==> config.mk <==
export PLATFORM = asap7
export DESIGN_NAME = morse_letter_scroller
export DESIGN_NICKNAME = d
export VERILOG_FILES = /design/src/rtl/morse_letter_scroller.sv
export SDC_FILE = /design/constraint.sdc
export NUM_CORES = 1
export LEC_CHECK = 0
export ABC_AREA = 1
export ABC_CLOCK_PERIOD_IN_PS = 1310
export BUFFER_PORTS_ARGS = -buffer_cell BUFx2_ASAP7_75t_R
export CELL_PAD_IN_SITES_DETAIL_PLACEMENT = 0
export CELL_PAD_IN_SITES_GLOBAL_PLACEMENT = 1
export CORE_MARGIN = 1.2
export CORE_UTILIZATION = 40
export CORNER = WC
export DETAILED_ROUTE_END_ITERATION = 6
export GPL_TIMING_DRIVEN = 0
export PLACE_DENSITY_LB_ADDON = 0.1
export SETUP_SLACK_MARGIN = 2.0
export SYNTH_ARGS = -nofsm -noshare
export SYNTH_HDL_FRONTEND = slang
export SYNTH_SLANG_ARGS = --single-unit
==> constraint.sdc <==
# times in ps, capacitances in fF
create_clock -name clk -period 1310 [get_ports clk]
set_clock_uncertainty 15 [all_clocks]
set_input_delay 0 -clock clk [delete_from_list [all_inputs] [get_ports clk]]
set_output_delay 0 -clock clk [all_outputs]
set_load 2 [all_outputs]
==> src/rtl/morse_letter_scroller.sv <==
// ---------------------------------------------------------------------------
// morse_letter_scroller
//
// Purpose:
//   Sits after the Morse decoder. It captures a decoded letter code each
//   time the decoder's done level rises and queues it in a small circular
//   FIFO. Queued letters are then replayed one at a time. Each letter is
//   shown for HOLD cycles and followed by GAP blank cycles, so a 7-segment
//   display can present a readable scrolling message. The decoder's
//   per-letter timing is decoupled from the display's human-visible timing.
//
// Ports:
//   clk        in   rising-edge clock, the only clock
//   reset      in   synchronous, active-high reset
//   letter     in   [4:0] decoded letter code (0=a .. 25=z), valid while done=1
//   done       in   decoder completion level; each 0->1 transition pushes
//   clear      in   synchronous flush, same effect as reset
//   cur_letter out  [4:0] letter currently shown (meaningful while cur_valid=1)
//   cur_valid  out  high while a letter is being shown
//   count      out  [ADDR_W:0] number of queued, not-yet-shown letters
//   full       out  count == DEPTH
//   empty      out  count == 0
//   overflow   out  sticky; set when a push is dropped on a full FIFO
//
// Codes 26..31 are not range-checked; they are stored and shown unchanged.
// ---------------------------------------------------------------------------
module morse_letter_scroller #(
  parameter int DEPTH  = 8,
  parameter int ADDR_W = 3,
  parameter int HOLD   = 16,
  parameter int GAP    = 4,
  parameter int CNT_W  = 16
) (
  input  logic              clk,
  input  logic              reset,
  input  logic [4:0]        letter,
  input  logic              done,
  input  logic              clear,
  output logic [4:0]        cur_letter,
  output logic              cur_valid,
  output logic [ADDR_W:0]   count,
  output logic              full,
  output logic              empty,
  output logic              overflow
);

  typedef enum logic [1:0] {
    ST_IDLE = 2'd0,
    ST_SHOW = 2'd1,
    ST_GAP  = 2'd2
  } state_t;

  localparam logic [ADDR_W:0]   DEPTH_C   = (ADDR_W + 1)'(DEPTH);
  localparam logic [ADDR_W:0]   COUNT_ONE = (ADDR_W + 1)'(1);
  localparam logic [ADDR_W-1:0] PTR_ONE   = ADDR_W'(1);
  localparam logic [CNT_W-1:0]  HOLD_LOAD = CNT_W'(HOLD - 1);
  localparam logic [CNT_W-1:0]  GAP_LOAD  = CNT_W'(GAP - 1);
  localparam logic [CNT_W-1:0]  TIMER_ONE = CNT_W'(1);

  // Letter storage. No reset so it maps onto distributed/block RAM. The read
  // port is the registered cur_letter load in the FSM below.
  logic [4:0] mem [DEPTH];

  logic [ADDR_W-1:0] wr_ptr_reg;
  logic [ADDR_W-1:0] rd_ptr_reg;
  logic [ADDR_W:0]   count_reg;
  logic              done_q_reg;
  logic [CNT_W-1:0]  timer_reg;
  state_t            state_reg;
  logic [4:0]        cur_letter_reg;
  logic              cur_valid_reg;
  logic              overflow_reg;
  logic              full_reg;
  logic              empty_reg;

  logic              push;
  logic              pop;
  logic              push_ok;
  logic [ADDR_W:0]   count_next;

  // Push/pop decisions use only registered state plus the done/letter inputs.
  // Nothing here feeds an output combinationally.
  always_comb begin
    push       = done & ~done_q_reg;
    // pop depends on the registered count. A letter written into an empty
    // FIFO therefore cannot be popped until the following cycle.
    pop        = (state_reg == ST_IDLE) && (count_reg != '0);
    // When the FIFO is full, a push is still accepted if the same edge pops.
    // The pop reads the old slot contents while the push overwrites that
    // slot, because rd_ptr == wr_ptr when the FIFO is full.
    push_ok    = push && ((count_reg != DEPTH_C) || pop);
    count_next = count_reg;
    if (push_ok && !pop) begin
      count_next = count_reg + COUNT_ONE;
    end else if (!push_ok && pop) begin
      count_next = count_reg - COUNT_ONE;
    end
  end

  always_ff @(posedge clk) begin
    if (push_ok) begin
      mem[wr_ptr_reg] <= letter;
    end
  end

  // FIFO bookkeeping and display FSM. Reset and clear act identically.
  always_ff @(posedge clk) begin
    if (reset || clear) begin
      wr_ptr_reg     <= '0;
      rd_ptr_reg     <= '0;
      count_reg      <= '0;
      done_q_reg     <= 1'b0;
      timer_reg      <= '0;
      state_reg      <= ST_IDLE;
      cur_letter_reg <= '0;
      cur_valid_reg  <= 1'b0;
      overflow_reg   <= 1'b0;
      full_reg       <= 1'b0;
      empty_reg      <= 1'b1;
    end else begin
      done_q_reg <= done;
      count_reg  <= count_next;
      full_reg   <= (count_next == DEPTH_C);
      empty_reg  <= (count_next == '0);

      if (push_ok) begin
        wr_ptr_reg <= wr_ptr_reg + PTR_ONE;
      end
      if (push && !push_ok) begin
        overflow_reg <= 1'b1;
      end

      case (state_reg)
        ST_IDLE: begin
          cur_valid_reg <= 1'b0;
          if (pop) begin
            cur_letter_reg <= mem[rd_ptr_reg];
            rd_ptr_reg     <= rd_ptr_reg + PTR_ONE;
            timer_reg      <= HOLD_LOAD;
            cur_valid_reg  <= 1'b1;
            state_reg      <= ST_SHOW;
          end
        end
        ST_SHOW: begin
          // The timer is loaded with HOLD-1 and leaves on zero. The letter
          // is therefore visible for exactly HOLD cycles.
          if (timer_reg == '0) begin
            timer_reg     <= GAP_LOAD;
            cur_valid_reg <= 1'b0;
            state_reg     <= ST_GAP;
          end else begin
            timer_reg <= timer_reg - TIMER_ONE;
          end
        end
        ST_GAP: begin
          // cur_letter keeps its last value here. Only cur_valid is low.
          if (timer_reg == '0) begin
            state_reg <= ST_IDLE;
          end else begin
            timer_reg <= timer_reg - TIMER_ONE;
          end
        end
        default: begin
          cur_valid_reg <= 1'b0;
          state_reg     <= ST_IDLE;
        end
      endcase
    end
  end

  assign cur_letter = cur_letter_reg;
  assign cur_valid  = cur_valid_reg;
  assign count      = count_reg;
  assign full       = full_reg;
  assign empty      = empty_reg;
  assign overflow   = overflow_reg;

endmodule

# After elaboration in Yosys (flattened, before gate mapping)
# Memory sizes are Yosys's and may differ from the RTL's. A register that Yosys moved wholly into a read port is not among the register bits.
# Index checks and enable logic that the tools add are counted.
# totals
ff_bits	33
ram_bits	40
output_inout_bits	13
word_cells	60
mem_count	1
# classes
n_addsub	5
n_eq_ne	8
n_mux	15
n_bitwise	3
n_reduce_logical	18
# memory_table
memory	depth	word_bits	read_ports	rd_clocked_by_memory_dff	write_ports	line_no	rtl
mem	8	5	1	1	1	62	logic [4:0] mem [DEPTH];
# op_table
operator	n
$mux W16	3
$pmux W16 S3	1
$logic_not A16 Y1	1
$sub A16 B1 Y16 const B	1
$mux W4	2
$ne A2 B2 Y1 const B	4
$add A3 B1 Y3 const B	2
$mux W2	3
$pmux W2 S3	1
$reduce_and A3 Y1	2
$logic_and A1 B1 Y1	5
$add A4 B1 Y4 const B	1
$eq A4 B4 Y1 const B	1
$logic_not A4 Y1	1
$mux W1	4
$ne A4 B4 Y1 const B	1
$reduce_and A2 Y1	2
$reduce_bool A4 Y1	1
$sub A4 B1 Y4 const B	1
$pmux W1 S3	1
$reduce_bool A3 Y1	1
$eq A2 B1 Y1 const B	1
$eq A2 B2 Y1 const B	1
$logic_not A1 Y1	2
4 further kinds	6

# Depth between registers and ports, before layout
# Gate-level depths: netlist (run 1).
# depth
depth_word	9
depth_mapped	10

# Worst setup path before layout (run 1)
# OpenSTA, ideal clock, no wires.
# synth_timing
path_kind	register to register
start	reg count_reg[0], in the netlist count[0]
end	reg count_reg[2], in the netlist count[2]
setup_ps	28.3
t_arrival_ps	411.2
required_time_ps	1266.7
path_slack_ps	855.6
stages_incl_launch_ff	8
path_buffers	0
synth_period_minus_slack_ps	454.4
cell_sequence	DFFHQNx1 NAND2x1 INVx1 AOI21x1 NOR2x2 AND2x2 NOR2x1 AND2x2
# synth_between
elab_chain_cells	8
# synth_rtl
item	line_no	rtl
start: declaration	66	logic [ADDR_W:0] count_reg;
start signal: assignment	122	count_reg <= count_next;
$reduce_bool A4 Y1	87	pop = (state_reg == ST_IDLE) && (count_reg != '0);
$logic_and A1 B1 Y1	87	
$logic_or A1 B1 Y1	91	push_ok = push && ((count_reg != DEPTH_C) || pop);
$logic_and A1 B1 Y1	91	
$logic_not A1 Y1	95	end else if (!push_ok && pop) begin
$logic_and A1 B1 Y1	95	
$mux W4	95	
$mux W4 *	93	if (push_ok && !pop) begin
# Every way passes the cells marked *; elsewhere a longest branch is shown, timed or not.
# A chain may end at the register's enable or synchronous reset.

# Worst setup path in the final report (run 1)
# layout_timing
start	reg timer_reg[5]
end	reg timer_reg[6]
# layout_between
elab_chain_cells	3
# layout_rtl
item	line_no	rtl
start: declaration	68	logic [CNT_W-1:0] timer_reg;
start signal: assignment	152	timer_reg <= timer_reg - TIMER_ONE;
start signal: assignment	160	timer_reg <= timer_reg - TIMER_ONE;
$sub A16 B1 Y16 or $logic_not A16 Y1 (tied branches)	--	
$mux W16, or another cell as far along	157	if (timer_reg == '0) begin
$pmux W16 S3 or $reduce_and A3 Y1 (tied branches)	--	
# Several ways; a longest one is shown, not always the timed one. The select of a mux whose other input is x is not followed.

==> results of run 1 <==
metal layers:
layer  vias up  global-route usage  routed length [um]
M3          89               0.143                 569
M4          22              0.0169                  45
M1        1715                   -                   -
M2        2168               0.146                 487
M7           -                   0                   0
M5           0              0.0221                  25
M6           0                   0                   0
final timing paths:
kind / from / end / depth (start not counted)
max: timer_reg[5] / timer_reg[6] / 9
min: clear / timer_reg[15] / 6
max reg2reg: timer_reg[5] / timer_reg[6] / 9
min reg2reg: overflow / overflow / 2
critical path, stage by stage (launching register included):
cell and delay (ps):
DFFHQNx1 105, NAND2x1 43, NOR2x1 43, NAND2x2 46, NOR2x1 41, NAND2x1 43, NAND2x2 48, INVx3 38
NAND3x1 22, AOI21x1 20
final cells by class:
cell class	count	area share
clock inverter	1	0.00105
multi-input combinational	341	0.491
buffer	26	0.0333
tap	90	0.0377
timing repair buffer	48	0.0502
sequential	78	0.326
clock buffer	14	0.0274
inverter	51	0.0326
cell families (layout without fill, tap and decap cells):
group | Yosys count | after routing
compound gates | 147 | 147
xor+xnor | 14 | 14
buf+inv | 77 | 140
flops | 78 | 78
simple gates | 180 | 180
stage by stage:
step | setup slack, ps | instance area (um2) | std cells | power (uW) | hold WS [ps]
6_report | 822 | 69.7 | 649 | 163 | 10.4
5_1_grt | 797 | 69.7 | 649 | 169 | 10.2
4_1_cts | 821 | 69.7 | 649 | 164 | 7.39
3_5_place_dp | 822 | 65.7 | 607 | 123 | 23.7
3_3_place_gp | 824 | 65.7 | 607 | 123 | 23.3
2_1_floorplan | 856 | 61.6 | 496 | 117 | -4.02
power by group through the flow:
stage / combinational [uW] / sequential (uW) / clock [uW]
4_1_cts: 55.0 / 67.8 / 41.7
6_report: 54.6 / 67.7 / 40.7
3_3_place_gp: 53.1 / 70.0 / 0
5_1_grt: 58.0 / 68.1 / 43.2
3_5_place_dp: 53.3 / 70.0 / 0
2_1_floorplan: 47.3 / 69.6 / 0
cell usage in the layout (no fill, tap or decap):
master,count
BUFx3,9
INVx3,2
XNOR2x2,2
AND3x1,21
BUFx10,1
AOI211x1,1
INVx2,1
NAND3x2,1
BUFx4f,3
OR3x1,2
AO21x1,74
DFFHQNx1,78
INVx1,49
BUFx2,61
BUFx24,1
NAND3x1,5
OA21x2,7
XOR2x2,12
NAND2x2,4
AND2x2,8
NOR2x2,5
NOR3x1,4
AOI21x1,22
NAND2x1,42
BUFx6f,4
OAI22x1,1
NOR2x1,88
OA211x2,3
OAI21x1,30
BUFx4,9
AO21x2,9
timing repair:
item,in CTS,in global routing
hold buffers,27,0
endpoints found under the setup margin,0,0
endpoints found under the hold margin,60,0
==> key figures, run 1 <==
Synth
  • Area share of fa/ha/maj cells after synthesis: 0
  • Post-synthesis simple-gate area fraction: 0.278
  • Post-synthesis cell count: 496
  • Most frequent cell after synthesis: NOR2x1
  • XOR/XNOR Fraction of Synth Area: 0.0365
  • Area leader, netlist: DFFHQNx1
  • Largest family of logic cells by synthesized area: simple AND/OR/NAND/NOR gates
  • Synth Cell Area: roughly 62 um2
  • Post-synthesis async set-or-reset flop share: 0
  • Syn_area_per_cell: approximately 0.12 um2
  • Synth Register Bits: 78
  • Register area share after synthesis: 0.369
  • Main area contributors after synthesis: DFFHQNx1, NOR2x1, AO21x1
  • Top FF cell, synth: DFFHQNx1
  • Most frequent cells after synthesis: NOR2x1, DFFHQNx1, AO21x1
  • Synthesized net count: 505
  • Yosys cell types: 27
  • Post-synthesis compound-gate area fraction: 0.241
  • Yosys warnings: 1
  • Top-area cell type share of the netlist area: 0.369

Worst setup path
  • R2R setup slack: 822 ps
  • CP Launch Type: flop
  • Setup Crit Path Kind: reg2reg
  • Crit Path Max Fanout: 10
  • Req. time, crit path: approximately 1400 ps
  • Setup crit end kind: flop
  • Crit path DAT: between 500 and 600 ps

GRT
  • Overflow after GRT: 0
  • Total Routing Usage GR: 0.0679
  • Vias in the first global route: 3,891
  • Pin count of the biggest net entering global routing: 13
  • First-pass GRT wire length: 1840 um

CTS
  • H-tree levels: 3
  • Clock sinks: 78
  • CTS clk-pin slew, worst paths: approximately 36 ps
  • CTS Buffer Depth: 2
  • CTS tree: built
  • # Post-CTS Setup Buffers: 0
  • Count of cells resized by post-cts repair: 0
  • Clock Root Buffer: BUFx4
  • Num CTS Buffers: 9
  • Clock Latency Late Sink: 94 ps

Placed design
  • Global placement routability congestion: 0.530
  • Final HPWL DP: roughly 810 um
  • Number of port buffers: 21

Floorplan
  • IO Pins: 22
  • Die area: 219 um2
  • Initial Utilization: 0.412
  • Core Region: 150 um2
  • # rows: 45
  • Die width: 14.8 um
  • DIE HEIGHT: 14.8 um

Detailed routing
  • ANT nets after route: 0
  • DR iter-0 viols: 58
  • Routed WL: 1130 um
  • Mean routed wirelength per cell: roughly 1.7 um
  • Via/cell ratio: 6.15
  • Remaining DRCs: 0
  • Via count: 3,994
  • Drt pass-1 iters: 2

STA
  • Final period util: 0.373
  • Rel. slew slack: 0.552
  • Max Slew Vio Count: 0
  • Final hold vios: 0
  • Final Setup Violations: 0
  • FMAX: 2050 MHz
  • Worst-Margin Slew: between 100 and 150 ps
  • RSZ-0062 raised after global routing: no
  • Final setup TNS: 0 ps
  • Period minus WS final: 488 ps

Pwr
  • LEAKAGE: 0.838 uW
  • Sequential power share: 0.416
  • Internal power: 109 uW
  • Power Density: 2340 mW/mm2
  • Switch Pwr: roughly 53 uW
  • Sw Ratio: 0.325
  • VDD IR max: 0.674 mV
  • Logic pwr share: 0.335
  • Clock Power Share: 0.250

Layout
  • Share of post-route cells with drive strength above 1: 0.254
  • Utilization after layout: 0.466
  • Max reg flops: 40
  • FILL cells: 785
  • Final net count: 564
  • Area grow syn2layout: 13.2%
  • # diodes: 0
  • Multi-input gate area: 34.2 um2
  • FF+latch area: 22.7 um2

Job
  • Max-Cap Viols: 0

Status
  • Status: finished clean

Min path
  • Hold crit path type: in2reg
Power figures use the tool's default switching activity.
==> run 2: changes to the inputs <==
--- a/config.mk
+++ b/config.mk
@@ -5,8 +5,8 @@
 export SDC_FILE = /design/constraint.sdc
 export NUM_CORES = 1
 export LEC_CHECK = 0
-export ABC_AREA = 1
-export ABC_CLOCK_PERIOD_IN_PS = 1310
+export ABC_AREA = 0
+export ABC_CLOCK_PERIOD_IN_PS = 390
 export BUFFER_PORTS_ARGS = -buffer_cell BUFx2_ASAP7_75t_R
 export CELL_PAD_IN_SITES_DETAIL_PLACEMENT = 0
 export CELL_PAD_IN_SITES_GLOBAL_PLACEMENT = 1
==> constraint.sdc (replaced) <==
# times in ps, capacitances in fF
create_clock -name clk -period 390 [get_ports clk]
set_clock_uncertainty 15 [all_clocks]
set_input_delay 0 -clock clk [delete_from_list [all_inputs] [get_ports clk]]
set_output_delay 0 -clock clk [all_outputs]
set_load 2 [all_outputs]
==> run 2 against run 1 <==
Effect of this change:
- the flow now finishes with violations (setup timing)
- first-iteration DRC count rose by 48%
- combinational power rose to 4.1 times the previous value
- largest power group is now combinational logic
- cell count rose by 2.6%
==> key figures, run 2 <==
Worst setup path
  • Slowest stage cell, crit path: DFFHQNx1
  • CP Launch Type: flop
  • Setup crit end kind: flop
  • Crit path cell chain: BUFx3 -> AND5x2 -> OR2x2 -> AND5x1 -> AO21x1 -> AND2x4 -> OA21x2
  • Setup Crit Path Kind: reg2reg
  • Crit Path Max Fanout: 5
  • Crit path DAT: between 400 and 500 ps
  • Max incr delay on CP: 92 ps
  • Crit path from: count[1]
  • Req. time, crit path: ~450 ps
  • Worst r2r src: count[1]
  • Reg2reg path depth: 7

Floorplan
  • Initial Utilization: 0.415
  • # rows: 43
  • IO Pins: 22
  • Core Region: 138 um2
  • DIE HEIGHT: 14.4 um
  • Die width: 14.4 um
  • Die area: between 200 and 250 um2

Pwr
  • Internal power: 395 uW
  • VDD IR max: ~2.5 mV
  • LEAKAGE: 1.05 uW
  • Power Density: 7860 mW/mm2
  • Clock Power Share: 0.214
  • Logic pwr share: 0.394
  • Switch Pwr: approximately 170 uW
  • Sequential power share: 0.392
  • Sw Ratio: 0.303

GRT
  • First-pass GRT wire length: 1930 um
  • Total Routing Usage GR: 0.0723
  • Pin count of the biggest net entering global routing: 13
  • Vias in the first global route: 4,038
  • Overflow after GRT: 0

STA
  • Worst-Margin Slew: around 100 ps
  • Max Slew Vio Count: 0
  • Hold Slack: 17.5 ps
  • Final period util: 1.11
  • Final hold vios: 0
  • Post-route setup slack: -43.1 ps
  • FMAX: 2310 MHz
  • Final Setup Violations: 69
  • Rel. slew slack: 0.688
  • Period minus WS final: 433 ps
  • RSZ-0062 raised after global routing: yes

Synth
  • Area share of fa/ha/maj cells after synthesis: 0
  • Largest family of logic cells by synthesized area: simple AND/OR/NAND/NOR gates
  • Post-synthesis async set-or-reset flop share: 0
  • Area leader, netlist: DFFHQNx1
  • Top FF cell, synth: DFFHQNx1
  • Yosys cell types: 32
  • Syn_area_per_cell: 0.125 um2
  • Main area contributors after synthesis: DFFHQNx1, NAND2x1, OA21x2
  • Most frequent cell after synthesis: DFFHQNx1
  • Most frequent cells after synthesis: DFFHQNx1, NAND2x1, INVx1
  • Synth Register Bits: 78
  • Synthesized net count: about 470
  • Post-synthesis cell count: 458
  • Top-area cell type share of the netlist area: 0.398
  • Yosys warnings: 1
  • XOR/XNOR Fraction of Synth Area: 0.0229
  • Register area share after synthesis: 0.398
  • Post-synthesis simple-gate area fraction: 0.274
  • Synth Cell Area: approximately 57 um2
  • Post-synthesis compound-gate area fraction: 0.219

Layout
  • Most frequent cells in the layout: BUFx2, DFFHQNx1, NAND2x1, INVx1, OA21x2
  • Commonest non-fill, non-tap cell in the layout: BUFx2
  • Non-Filler Instances: around 670
  • Area grow syn2layout: 26.5%
  • # diodes: 0
  • Final net count: 585
  • Max reg flops: 40
  • Share of post-route cells with drive strength above 1: 0.498

Status
  • Status: complete, but fails checks
  • Failing checks: setup timing

Placed design
  • Number of port buffers: 21
  • Global placement routability congestion: ~0.6
  • Final HPWL DP: a little under 800 um
  • Cell count after placement: roughly 570

Job
  • Max-Cap Viols: 0

Min path
  • Hold crit path type: in2reg
  • Hold Path Depth: 5
  • Worst hold start: clear

CTS
  • CTS clk-pin slew, worst paths: 37 ps
  • Num CTS Buffers: 9
  • Clock Root Buffer: BUFx4
  • CTS tree: built
  • CTS Buffer Depth: 2
  • Clock Latency Late Sink: between 90 and 100 ps
  • Clock sinks: 78
  • H-tree levels: 3

Detailed routing
  • Remaining DRCs: 0
  • Routed wl M4: 54 um
  • Via/cell ratio: 6.52
  • DR iter-0 viols: 86
  • Top Metal Used: M5
  • DRT M2 WL: ~520 um
  • ANT nets after route: 0
  • Wire length on M3: 613 um
  • Mean routed wirelength per cell: 1.84 um
  • Routed WL: 1220 um
  • Via count: 4,345
  • Drt pass-1 iters: 4
run 2: metal layers:
layer / vias to the layer above / global-route usage
M1: 1769 / -
M2: 2391 / 0.162
M3: 159 / 0.149
M4: 26 / 0.0140
M5: 0 / 0.0253
M6: 0 / 0
M7: - / 0
run 2: path summary, 6_finish.rpt:
kind,endpoint,slack [ps]
worst max register to register,full,-43
worst min-delay path,timer_reg[9],18
worst min register to register,mem[7][0],82
worst max-delay path,full,-43
run 2: power by group through the flow:
stage / clock (uW) / sequential [uW] / combinational (uW)
3_3_place_gp: 0 / 232 / 165
2_1_floorplan: 0 / 231 / 145
4_1_cts: 124 / 223 / 203
6_report: 121 / 223 / 224
5_1_grt: 129 / 224 / 234
3_5_place_dp: 0 / 233 / 165
run 2: layout make-up:
class | count | area (um2)
Fill cell | 744 | 65.6
Multi-Input combinational cell | 297 | 30.6
Sequential cell | 78 | 22.8
Timing Repair Buffer | 117 | 9.77
Buffer | 21 | 2.62
Tap cell | 86 | 2.51
Inverter | 52 | 2.38
Clock buffer | 13 | 1.56
Clock inverter | 2 | 0.146
run 2: cells by family (layout without fill, tap and decap cells):
| kind of cell | after synthesis | after routing |
|---|---|---|
| flip-flops | 78 | 78 |
| XOR/XNOR | 8 | 8 |
| AO/OA/AOI/OAI | 118 | 118 |
| buffers and inverters | 84 | 205 |
| AND/OR/NAND/NOR | 170 | 171 |
run 2: metrics by stage:
step	util	power [uW]	setup WS, ps	cell area (um2)	setup TNS, ps
after floorplan	-	376	-45.8	58.2	-1612
after global placement	0.452	397	-80.9	62.3	-3658
after detailed placement	0.452	397	-80.2	62.3	-3560
after CTS	0.511	549	-43.4	70.5	-1917
after global routing	0.525	586	-53.5	72.3	-2691
final	0.525	568	-43.1	72.3	-1923
run 2: timing repair:
item,4_1_cts,5_1_grt
pin swaps,30,37
resized for setup,31,27
gates cloned,4,1
endpoints found under the setup margin,73,72
hold buffers,24,0
hold endpoints to repair,50,0
setup buffers,51,17
run 2: critical path, delay by kind of cell (launching register included):
family,cells,cell delay (ps)
flip-flops,1,92
AO/OA/AOI/OAI,2,59
buffers and inverters,1,38
AND/OR/NAND/NOR,4,209
==> run 3: changes to the inputs <==
--- a/config.mk
+++ b/config.mk
@@ -6,7 +6,7 @@
 export NUM_CORES = 1
 export LEC_CHECK = 0
 export ABC_AREA = 0
-export ABC_CLOCK_PERIOD_IN_PS = 390
+export ABC_CLOCK_PERIOD_IN_PS = 400
 export BUFFER_PORTS_ARGS = -buffer_cell BUFx2_ASAP7_75t_R
 export CELL_PAD_IN_SITES_DETAIL_PLACEMENT = 0
 export CELL_PAD_IN_SITES_GLOBAL_PLACEMENT = 1
@@ -16,6 +16,7 @@
 export DETAILED_ROUTE_END_ITERATION = 6
 export GPL_TIMING_DRIVEN = 0
 export PLACE_DENSITY_LB_ADDON = 0.1
+export REMOVE_ABC_BUFFERS = 1
 export SETUP_SLACK_MARGIN = 2.0
 export SYNTH_ARGS = -nofsm -noshare
 export SYNTH_HDL_FRONTEND = slang
==> constraint.sdc (replaced) <==
# times in ps, capacitances in fF
create_clock -name clk -period 400 [get_ports clk]
set_clock_uncertainty 15 [all_clocks]
set_input_delay 0 -clock clk [delete_from_list [all_inputs] [get_ports clk]]
set_output_delay 0 -clock clk [all_outputs]
set_load 2 [all_outputs]
==> run 3 against run 2 <==
Effect of this change:
- the flow still finishes with violations (setup timing)
- die area stayed put
- clock power grew 9%
- register-to-register slack about the same
- via count decreased by 0.69%
- combinational power shrank 8%
- sequential power down 2%
- global-route usage hardly changed
- core utilization down 1.2 points
- setup slack improved by 1.3 ps
- non-clock buffer count shrank 28
==> key figures, run 3 (synthesis results as in run 2) <==
CTS
  • CTS clk-pin slew, worst paths: 39 ps
  • CTS tree: built
  • Clock Root Buffer: BUFx4
  • Clock Latency Late Sink: 96 ps
  • CTS Buffer Depth: 2
  • H-tree levels: 3
  • Clock sinks: 78
  • Num CTS Buffers: 9

Placed design
  • Global placement routability congestion: 0.506
  • Number of port buffers: 21
  • Final HPWL DP: around 730 um

GRT
  • Pin count of the biggest net entering global routing: 22
  • First-pass GRT wire length: 1900 um
  • Overflow after GRT: 0
  • Total Routing Usage GR: 0.0728
  • Vias in the first global route: 3,802

Worst setup path
  • Crit Path Max Fanout: 5
  • Reg2reg path depth: 7
  • CP delay by family, top: simple AND/OR/NAND/NOR gates
  • R2R setup slack: -42 ps
  • Setup crit end kind: flop
  • Crit path buf inv count: 1
  • Crit. path cell count: 7
  • Max incr delay on CP: 94 ps
  • R2R Path End: mem[0][2]
  • Setup Crit Path Kind: reg2reg
  • Req. time, crit path: 461 ps
  • Crit path DAT: 503 ps
  • Crit path cell chain: BUFx3 -> NAND2x2 -> AND5x2 -> OR3x2 -> OR3x2 -> NAND2x1 -> OA21x2
  • Worst path most repeated cell: OR3x2
  • CP Launch Type: flop
  • Slowest stage cell, crit path: DFFHQNx1
  • Worst r2r src: state_reg[0]

Pwr
  • LEAKAGE: 0.975 uW
  • Power Density: 7870 mW/mm2
  • VDD IR max: about 2.5 mV

Status
  • Status: complete, but fails checks
  • Failing checks: setup timing

Floorplan
  • Core Region: 138 um2
  • Die width: between 10 and 15 um
  • # rows: 43
  • Die area: 206 um2
  • Initial Utilization: 0.415
  • DIE HEIGHT: approximately 14 um
  • IO Pins: 22

STA
  • Final hold vios: 0
  • Worst-Margin Slew: 135 ps
  • Final Setup Violations: 64
  • Final setup TNS: -1639 ps
  • Period minus WS final: 442 ps
  • FMAX: 2260 MHz
  • Max Slew Vio Count: 0
  • Rel. slew slack: 0.578
  • Hold Slack: 14.5 ps
  • Post-route setup slack: -41.7 ps
  • RSZ-0062 raised after global routing: yes
  • Final period util: 1.10

Detailed routing
  • Mean routed wirelength per cell: roughly 1.9 um
  • Remaining DRCs: 0
  • Drt pass-1 iters: 4
  • Via count: 4,315
  • DR iter-0 viols: 76
  • Via/cell ratio: 6.68
  • Routed WL: 1230 um
  • ANT nets after route: 0

Layout
  • Area grow syn2layout: 23.6%
  • FILL cells: 745
  • Final net count: 564
  • Max reg flops: 40
  • Most frequent cells in the layout: BUFx2, DFFHQNx1, NAND2x1, INVx1, OA21x2
  • # diodes: 0
  • Commonest non-fill, non-tap cell in the layout: BUFx2
  • Share of post-route cells with drive strength above 1: 0.488

Min path
  • Hold crit path type: in2reg
  • Hold EP: mem[1][0]
  • Worst hold start: letter[0]
  • Hold Path Depth: 5

Job
  • Max-Cap Viols: 0
==> run 3: layer usage <==
metal  track usage  wire, um  vias up  share of wire
M7               0         0        -              0
M3           0.152       628      183           0.51
M6               0         0        0              0
M4          0.0269        88       30          0.071
M1               -         -     1745              -
M5          0.0160        20        0          0.016
M2           0.157       493     2357           0.40
==> run 3: through the flow <==
stage	setup WS (ps)	utilization	power [uW]	cells	area (um2)
5_1_grt	-53.4	0.513	576	646	70.7
2_1_floorplan	-128	-	354	426	54.5
3_3_place_gp	-194	0.425	375	533	58.6
3_5_place_dp	-104	0.431	378	538	59.4
6_report	-41.7	0.513	557	646	70.7
4_1_cts	-45.4	0.493	545	622	68.0
==> run 3: tightest hold or removal path: cells and delay by family <==
kind                   cells  cell delay (ps)
buffers and inverters      4              114
AOI/OAI and AO/OA          1               36
==> run 3: final cells by class <==
cell class                 instances  area [um2]  area share
clock buffer                      14        1.82      0.0258
clock inverter                     2       0.146     0.00206
inverter                          52        2.35      0.0332
multi-input combinational        304        31.8       0.449
sequential                        78        22.8       0.322
tap                               86        2.51      0.0354
timing repair buffer             110        9.37       0.133
==> run 3: worst max path at each step <==
| stage | start | end |
|---|---|---|
| 5_1_grt | state_reg[0] | mem[0][2] |
| 6_report | state_reg[0] | mem[0][2] |
| 2_1_floorplan | rd_ptr_reg[0] | cur_letter[0] |
| 3_3_place_gp | rd_ptr_reg[0] | cur_letter[4] |
| 4_1_cts | state_reg[0] | mem[0][2] |
| 3_5_place_dp | state_reg[0] | mem[0][2] |
==> run 3: where the power goes <==
group	switching (uW)	leakage (uW)	total, uW	internal (uW)
logic	93.8	0.709	206	112
registers	11.3	0.231	218	207
clock network	63.8	0.0349	132	68.3
==> run 3: repair_timing <==
action                     CTS  global route
resized for setup           34            11
hold endpoints to repair    55             3
setup buffers               36            22
setup endpoints to repair   72            72
pin swaps                   32            25
cloned                       7             1
hold buffers                25             2
